## src/rtl/bitstream_decoder_if.sv

```systemverilog
// Readout bundle between bitstream_decoder (master) and host-side consumer (slave).
// Carries density valid/ready handshake, sticky flags and the optional period result.
`timescale 1ns/1ps
interface bitstream_decoder_if #(
  parameter int WIN_LOG2  = 8,
  parameter int PER_WIDTH = 16
);
  logic [WIN_LOG2:0]    density;
  logic                 out_valid;
  logic                 out_ready;
  logic                 overrun;
  logic                 clr_ovr;
  logic [PER_WIDTH-1:0] period;
  logic                 period_valid;
  logic                 timeout;

  modport master (
    output density, out_valid, overrun, period, period_valid, timeout,
    input  out_ready, clr_ovr
  );

  modport slave (
    input  density, out_valid, overrun, period, period_valid, timeout,
    output out_ready, clr_ovr
  );
endinterface

```

## src/rtl/bitstream_decoder.sv

```systemverilog
// Ones-density over 2^WIN_LOG2-cycle windows of a synchronized 1-bit stream; BITSTREAM_PERIOD_EN adds rising-edge period.
// Latency: bit_in to s_bit 2 clk; density/out_valid register on the edge that samples the last window index.
// Backpressure: none upstream; an unconsumed result is overwritten by the next one and overrun is flagged.
`timescale 1ns/1ps
module bitstream_decoder #(
  parameter int WIN_LOG2  = 8,
  parameter int PER_WIDTH = 16
) (
  input  logic                clk,
  input  logic                rst,
  input  logic                bit_in,
  input  logic                en,
  bitstream_decoder_if.master rd
);
  localparam logic [WIN_LOG2-1:0] WIN_LAST = '1;
  localparam logic [WIN_LOG2-1:0] WIN_INC  = 1;

  logic                sync_q;
  logic                s_bit;
  logic [WIN_LOG2-1:0] win_cnt;
  logic [WIN_LOG2:0]   ones_cnt;
  logic [WIN_LOG2:0]   ones_next;
  logic                win_done;
  logic                take;

  always_ff @(posedge clk) begin
    if (rst) begin
      sync_q <= 1'b0;
      s_bit  <= 1'b0;
    end else begin
      sync_q <= bit_in;
      s_bit  <= sync_q;
    end
  end

  assign ones_next = ones_cnt + {{WIN_LOG2{1'b0}}, s_bit};
  assign win_done  = en && (win_cnt == WIN_LAST);
  assign take      = rd.out_valid && rd.out_ready;

  // Dropping en discards the partial window so the next enabled cycle is index 0.
  always_ff @(posedge clk) begin
    if (rst || !en) begin
      win_cnt  <= '0;
      ones_cnt <= '0;
    end else if (win_done) begin
      win_cnt  <= '0;
      ones_cnt <= '0;
    end else begin
      win_cnt  <= win_cnt + WIN_INC;
      ones_cnt <= ones_next;
    end
  end

  // A completing window beats a concurrent transfer: the fresh result keeps out_valid high.
  always_ff @(posedge clk) begin
    if (rst) begin
      rd.density   <= '0;
      rd.out_valid <= 1'b0;
      rd.overrun   <= 1'b0;
    end else begin
      if (win_done) begin
        rd.density   <= ones_next;
        rd.out_valid <= 1'b1;
      end else if (take) begin
        rd.out_valid <= 1'b0;
      end

      if (win_done && rd.out_valid && !rd.out_ready) begin
        rd.overrun <= 1'b1;
      end else if (rd.clr_ovr) begin
        rd.overrun <= 1'b0;
      end
    end
  end

`ifdef BITSTREAM_PERIOD_EN
  localparam logic [PER_WIDTH-1:0] PER_MAX = '1;
  localparam logic [PER_WIDTH-1:0] PER_INC = 1;

  logic                 s_prev;
  logic                 armed;
  logic                 rise;
  logic [PER_WIDTH-1:0] per_cnt;

  assign rise = en && s_bit && !s_prev;

  // The first edge after reset or en rise only arms; later edges report edge-to-edge spacing.
  always_ff @(posedge clk) begin
    if (rst) begin
      s_prev          <= 1'b0;
      armed           <= 1'b0;
      per_cnt         <= '0;
      rd.period       <= '0;
      rd.period_valid <= 1'b0;
      rd.timeout      <= 1'b0;
    end else begin
      s_prev          <= s_bit;
      rd.period_valid <= 1'b0;

      if (!en) begin
        armed   <= 1'b0;
        per_cnt <= '0;
      end else if (rise) begin
        armed   <= 1'b1;
        per_cnt <= '0;
        if (armed) begin
          rd.period       <= (per_cnt == PER_MAX) ? PER_MAX : per_cnt + PER_INC;
          rd.period_valid <= 1'b1;
        end
      end else if (per_cnt != PER_MAX) begin
        per_cnt <= per_cnt + PER_INC;
      end

      if (en && (per_cnt == PER_MAX)) begin
        rd.timeout <= 1'b1;
      end else if (rd.clr_ovr) begin
        rd.timeout <= 1'b0;
      end
    end
  end
`else
  assign rd.period       = {PER_WIDTH{1'b0}};
  assign rd.period_valid = 1'b0;
  assign rd.timeout      = 1'b0;
`endif

endmodule

```

## src/flat_wrapper.sv

```systemverilog
// flat-port wrapper written by rule: the top's interface ports become plain ports
module bitstream_decoder_flat 
#(
  parameter int WIN_LOG2  = 8,
  parameter int PER_WIDTH = 16
)
  (clk, rst, bit_in, en, rd_density, rd_out_valid, rd_overrun, rd_period, rd_period_valid, rd_timeout, rd_out_ready, rd_clr_ovr);
  bitstream_decoder_if #(.WIN_LOG2(WIN_LOG2), .PER_WIDTH(PER_WIDTH)) rd_i ();
  input  logic clk;
  input  logic rst;
  input  logic bit_in;
  input  logic en;
  output wire logic [$bits(rd_i.density)-1:0] rd_density;
  output wire logic [$bits(rd_i.out_valid)-1:0] rd_out_valid;
  output wire logic [$bits(rd_i.overrun)-1:0] rd_overrun;
  output wire logic [$bits(rd_i.period)-1:0] rd_period;
  output wire logic [$bits(rd_i.period_valid)-1:0] rd_period_valid;
  output wire logic [$bits(rd_i.timeout)-1:0] rd_timeout;
  input wire logic [$bits(rd_i.out_ready)-1:0] rd_out_ready;
  input wire logic [$bits(rd_i.clr_ovr)-1:0] rd_clr_ovr;
  assign rd_density = rd_i.density;
  assign rd_out_valid = rd_i.out_valid;
  assign rd_overrun = rd_i.overrun;
  assign rd_period = rd_i.period;
  assign rd_period_valid = rd_i.period_valid;
  assign rd_timeout = rd_i.timeout;
  assign rd_i.out_ready = rd_out_ready;
  assign rd_i.clr_ovr = rd_clr_ovr;
  bitstream_decoder #(.WIN_LOG2(WIN_LOG2), .PER_WIDTH(PER_WIDTH)) u_core (.clk(clk), .rst(rst), .bit_in(bit_in), .en(en), .rd(rd_i));
endmodule
```

## config.mk

```make
export PLATFORM = ihp-sg13g2
export DESIGN_NAME = bitstream_decoder_flat
export DESIGN_NICKNAME = d
export VERILOG_FILES = /design/src/rtl/bitstream_decoder_if.sv /design/src/rtl/bitstream_decoder.sv /design/src/flat_wrapper.sv
export SDC_FILE = /design/constraint.sdc
export NUM_CORES = 1
export LEC_CHECK = 0
export ABC_AREA = 1
export BUFFER_PORTS_ARGS = -buffer_cell sg13g2_buf_2
export CORE_MARGIN = 25
export CORE_UTILIZATION = 30
export CTS_CLUSTER_SIZE = 8
export DETAILED_ROUTE_END_ITERATION = 12
export GPL_ROUTABILITY_DRIVEN = 1
export HOLD_SLACK_MARGIN = 0.05
export SETUP_SLACK_MARGIN = 0.05
export SLEW_MARGIN = 20
export SYNTH_ARGS = -nofsm -noshare
export SYNTH_HDL_FRONTEND = slang
export SYNTH_SLANG_ARGS = --single-unit
```

## constraint.sdc

```tcl
create_clock -name clk -period 1.23 [get_ports clk]
set_input_delay 0.123 -clock clk [delete_from_list [all_inputs] [get_ports clk]]
set_output_delay 0.123 -clock clk [all_outputs]
set_load 0.01 [all_outputs]
```

==> results.cfg, run 1 <==
[run_status]
status = finished clean

[power_and_ir_drop]
p_leak_nw = 298
p_int_w = 0.00161
p_sw_frac = 0.142
pwr-share-clk = 0.265
switchingPower_w = 0.000268
power.total_w = 0.00188
ir_drop_mv = 6.67
share_seq_of_total_power = 0.708
power_frac_comb = 0.028
powerDensity_nw_per_um2 = 579

[critical_path]
cp.required_ns = 1.32
crit_fanout = 8
crit_type = reg2reg
cp-start-kind = register
cp-end-kind = register
arrival_ns = 1.23

[logic_synthesis]
avgSynthCellArea_um2 = 16.3
synth_top_area_frac = 0.582
synth.ff_latch_count = 30
synth_area_um2 = 2530
synthFlopType = dfrbpq_1
synth_top_area_cell = dfrbpq_1
yosys-top-cells-area = dfrbpq_1 58%, nor2_1 8.0%, buf_1 5.5%, nor2b_1 4.7%, nor3_1 3.2%
synth.most_common_cell = dfrbpq_1
synth_cells = 155
synth-seq-area-share = 0.582
synth_cell_types = 23
synthTopCellsByCount = 30 x dfrbpq_1, 28 x nor2_1, 19 x buf_1
yosysWarnings = 1

[global_route]
grt_pass1_vias = 1070
track_usage = 0.0324
grt_max_degree = 9
antenna_found_initial = 0
grt_pass1_wl_mm = 6.88
overflow = 0

[floorplanning]
coreArea_um2 = 7930
fp.dieH_um = 142
tapCellCount = 0
fp.dieW_um = 142
ioPinCount = 35
start_util = 0.319
die-area_um2 = 20100
fp-row-count = 23

[placement]
io_buffers = 16
hpwl_mm = 3.51
place_congestion = 0.455
dp.cells = 205

[cells_and_area]
insertedDiodeCount = 0
syn2layout_area_growth_pct = 28.6
instances_no_fill = 233
drive_gt1_frac = 0.215
layout.nets = 239

[sta]
tightest_slew_ns = 0.175
setup_viol = 0
min_period_ns = 1.14
rsz0062_at_grt = true
hold_viol_final = 0
final_max_slew_viol_count = 0
fin_setup_tns_ns = 0
drv_fanout = 0
max_slew_margin = 0.930
period_share = 0.924
skew_ns = 0.00220
clock.fmax_mhz = 880

[routing]
first_pass_iters = 4
drc = 0
via_per_inst = 4.44
drt_iter0_drc = 61
drtAntennaViolNets = 0
post_drt_wl_per_cell_um = 20.2
wl_mm = 4.72
vias = 1034

[clock_network]
cts.reportedPaths.clkPinSlew_ns = 0.04
cts_max_path_buffers = 2
cts_buffers = 9
ctsHtreeMaxLevel = 3
cts_root_buf = buf_4
cts_tree = built
insertion_delay_ns = 0.21
clkSinkCount = 30

[flow_run]
maxCapViolCount = 0

[min_path]
min_path_type = in2reg
[state kept, by name (all words and copies together), names as in the netlist]
signal and cells:
u_core.s_bit 1, u_core.rd.out_valid 1, u_core.rd.density 9, u_core.sync_q 1
u_core.rd.overrun 1, u_core.win_cnt 8, u_core.ones_cnt 9
[stage by stage]
step	hold WS (ns)	cell area, um2	util	worst slack [ns]
after floorplan	0.182	2860	-	0.135
after global placement	0.248	2910	0.367	0.0821
after detailed placement	0.250	2910	0.367	0.00249
after CTS	0.0654	3150	0.397	0.0582
after global routing	0.0554	3250	0.410	-0.0156
final	0.0699	3250	0.410	0.0931
[path summary, 6_finish.rpt]
| path | from | end | depth (start not counted) | slack (ns) |
|---|---|---|---|---|
| max | u_core.win_cnt[1]$_SDFF_PP0_ | u_core.ones_cnt[8]$_SDFF_PP0_ | 8 | 0.09 |
| min | bit_in | u_core.sync_q$_SDFF_PP0_ | 2 | 0.07 |
| max reg2reg | u_core.win_cnt[1]$_SDFF_PP0_ | u_core.ones_cnt[8]$_SDFF_PP0_ | 8 | 0.09 |
| min reg2reg | u_core.sync_q$_SDFF_PP0_ | u_core.s_bit$_SDFF_PP0_ | 1 | 0.26 |
[final cells by class]
class	count	area [um2]
clock inverters	2	10.9
flip-flops and latches	30	1480
repair buffers	43	383
inverters	14	83.5
clock buffers	9	131
fillers	523	4680
multi-input cells	87	811
tie cells	48	348
[cells by family after synthesis]
group / count (synthesis) / share of synthesized area
flops: 30 / 0.582
compound gates: 11 / 0.0417
xor+xnor: 6 / 0.0345
other cells: 2 / 0.00575
buf+inv: 36 / 0.0984
simple gates: 70 / 0.238
[per-layer routing]
metal | track usage | wire length, um | vias to the layer above
Metal5 | 0 | 0 | -
Metal4 | 0.000465 | 94 | 0
Metal3 | 0.0414 | 1570 | 14
Metal2 | 0.0944 | 3050 | 423
Metal1 | - | - | 597
[worst max-delay path, cell delays in order, from the launching register on]
cell      delay [ns]
dfrbpq_2        0.19
nand2_2         0.07
nor3_2          0.09
nand2_2         0.08
nor2b_2         0.09
nand2_1         0.11
o21ai_1         0.17
buf_4           0.17
a21oi_1         0.04
[cells in the final DEF (no fill, tap or decap)]
cell type / Yosys / routed
tiehi: 1 / 30
nor2_1: 28 / 27
dfrbpq_1: 30 / 24
buf_1: 19 / 21
tielo: 1 / 18
buf_2: 2 / 18
inv_1: 13 / 14
nor2b_1: 13 / 13
buf_4: 1 / 12
a21oi_1: 8 / 8
nor3_1: 9 / 8
nand2_1: 8 / 6
dfrbpq_2: 0 / 6
nand2_2: 2 / 4
nor3_2: 3 / 4
nand3_1: 4 / 4
xnor2_1: 4 / 4
xor2_1: 2 / 2
o21ai_1: 2 / 2
inv_2: 1 / 1
nor2b_2: 1 / 1
nand4_1: 1 / 1
inv_4: 0 / 1
nor2_2: 0 / 1
nand2b_1: 1 / 1
a21oi_2: 1 / 1
buf_8: 0 / 1
[power by group through the flow]
stage	sequential [W]	clock, W	combinational [W]
2_1_floorplan	0.00134	0	0.0000445
3_3_place_gp	0.00134	0	0.0000452
3_5_place_dp	0.00134	0	0.0000455
4_1_cts	0.00133	0.000515	0.0000455
5_1_grt	0.00133	0.000556	0.0000604
6_report	0.00133	0.000498	0.0000522
[timing repair]
action	4_1_cts	5_1_grt
endpoints found under the setup margin	16	26
gates resized for setup	4	16
pin swaps	2	10
setup buffers	12	6
hold buffers	0	0
Note: power is estimated with default switching activity, not from simulation.
==> run 2, diff against run 1 <==
--- a/config.mk
+++ b/config.mk
@@ -7,12 +7,12 @@
 export LEC_CHECK = 0
 export ABC_AREA = 1
 export BUFFER_PORTS_ARGS = -buffer_cell sg13g2_buf_2
-export CORE_MARGIN = 25
 export CORE_UTILIZATION = 30
 export CTS_CLUSTER_SIZE = 8
 export DETAILED_ROUTE_END_ITERATION = 12
 export GPL_ROUTABILITY_DRIVEN = 1
 export HOLD_SLACK_MARGIN = 0.05
+export REMOVE_ABC_BUFFERS = 1
 export SETUP_SLACK_MARGIN = 0.05
 export SLEW_MARGIN = 20
 export SYNTH_ARGS = -nofsm -noshare
==> results.cfg, run 2 (synthesis gave the netlist of run 1 again) <==
[clock_network]
cts_max_path_buffers = 2
cts_buffers = 9
clkSinkCount = 30
cts_root_buf = buf_4
cts.reportedPaths.clkPinSlew_ns = 0.04
insertion_delay_ns = 0.22
cts_tree = built
ctsHtreeMaxLevel = 3

[power_and_ir_drop]
pwr-share-clk = 0.266
ir_drop_mv = 4.84
switchingPower_w = 0.000271
p_sw_frac = 0.144
p_leak_nw = 301
power.total_w = 0.00189
power_frac_comb = 0.029
powerDensity_nw_per_um2 = 581
p_int_w = 0.00161
share_seq_of_total_power = 0.705

[sta]
skew_ns = 0.00388
period_share = 0.928
setup_viol = 0
tightest_slew_ns = 0.160
rsz0062_at_grt = true
min_period_ns = 1.14
final_max_slew_viol_count = 0
drv_fanout = 0
hold_viol_final = 0
clock.fmax_mhz = 876
timing.hold.ws_ns = 0.112
max_slew_margin = 0.936

[floorplanning]
fp.dieW_um = 127
coreArea_um2 = 7930
fp-row-count = 23
ioPinCount = 35
tapCellCount = 0
die-area_um2 = 16100
start_util = 0.319
fp.dieH_um = 127

[critical_path]
cp.required_ns = 1.33
arrival_ns = 1.24
crit_type = reg2reg
crit_path_top_delay_cell = dfrbpq_1
rrSetupSlack_ns = 0.09
max_stage_delay_ns = 0.21
cp-end-kind = register
cp_common_cell = nor3_2
cp-start-kind = register
reg2regPathDepth = 7
crit_fanout = 3
path_cells = nand2_2, nor3_2, nand3_1, buf_4, nor3_2, xor2_1, nor2b_1

[routing]
drc = 0
drt_iter0_drc = 44
drtAntennaViolNets = 0
first_pass_iters = 4
wl_mm = 4.26
post_drt_wl_per_cell_um = 18.3
via_per_inst = 4.56
vias = 1058

[cells_and_area]
utilization = 0.409
drive_gt1_frac = 0.203
final_cell_mix = 30 x tiehi, 27 x dfrbpq_1, 26 x nor2_1, 19 x buf_2
nFillCells = 516
reg_top3 = u_core.ones_cnt (9), u_core.rd.density (9), u_core.win_cnt (8)
mostFrequentLayoutCell = tiehi
layout.nets = 238
insertedDiodeCount = 0
regArea_um2 = 1480
multi_input_area_um2 = 811
syn2layout_area_growth_pct = 28.4
instances_no_fill = 232

[global_route]
grt_pass1_vias = 1049
antenna_found_initial = 0
overflow = 0
grt_max_degree = 9
grt_pass1_wl_mm = 6.29
track_usage = 0.0387

[placement]
dp.cells = 204
io_buffers = 16
place_congestion = 0.466
hpwl_mm = 3.09

[run_status]
status = finished clean

[min_path]
min_path_type = in2reg
worstHoldPathCells = 3

[flow_run]
maxCapViolCount = 0
==> run 2: layout make-up <==
type                       count  share of cell area
multi-input combinational     87               0.250
tie                           48               0.107
timing repair buffer          42               0.120
sequential                    30               0.455
inverter                      14              0.0246
clock inverter                 2             0.00336
clock buffer                   9              0.0403
==> run 2: power by group through the flow <==
stage / logic (W) / registers [W] / clock network, W
2_1_floorplan: 0.0000294 / 0.00134 / 0
3_3_place_gp: 0.0000445 / 0.00134 / 0
3_5_place_dp: 0.0000447 / 0.00134 / 0
4_1_cts: 0.0000488 / 0.00133 / 0.000518
5_1_grt: 0.0000617 / 0.00133 / 0.000558
6_report: 0.0000539 / 0.00133 / 0.000502
==> run 2: per-stage QoR <==
step | worst slack, ns | area, um2 | TNS [ns]
floorplan | -0.112 | 2690 | -0.773
global placement | 0.0926 | 2910 | 0
detailed placement | 0.0531 | 2910 | 0
CTS | 0.0568 | 3100 | 0
global route | -0.00994 | 3240 | -0.0205
finish | 0.0883 | 3240 | 0
==> run 2: what timing repair did <==
item	4_1_cts	5_1_grt
endpoints found under the setup margin	2	26
endpoints found under the hold margin	2	0
hold buffers	2	0
setup buffers	2	14
pin swaps	1	9
gates resized for setup	0	13
==> run 2: final timing paths <==
| check | from | to |
|---|---|---|
| worst max register to register | u_core.ones_cnt[0]$_SDFF_PP0_ | u_core.ones_cnt[7]$_SDFF_PP0_ |
| worst min-delay path | rd_clr_ovr | u_core.rd.overrun$_SDFFE_PP0P_ |
| worst max-delay path | u_core.ones_cnt[0]$_SDFF_PP0_ | u_core.ones_cnt[7]$_SDFF_PP0_ |
| worst min register to register | u_core.sync_q$_SDFF_PP0_ | u_core.s_bit$_SDFF_PP0_ |
==> run 2: worst max-delay path: cells and delay by family, from the launching register on <==
family	cells	cell delay, ns
buffers and inverters	1	0.10
xor gates and xnor gates	1	0.16
DFF	1	0.21
and+or+nand+nor	5	0.53
==> run 2: metal layers <==
metal	vias up	wire, um	track usage
Metal1	594	-	-
Metal2	456	2510	0.103
Metal4	0	37	0
Metal3	8	1710	0.0570
Metal5	-	0	0
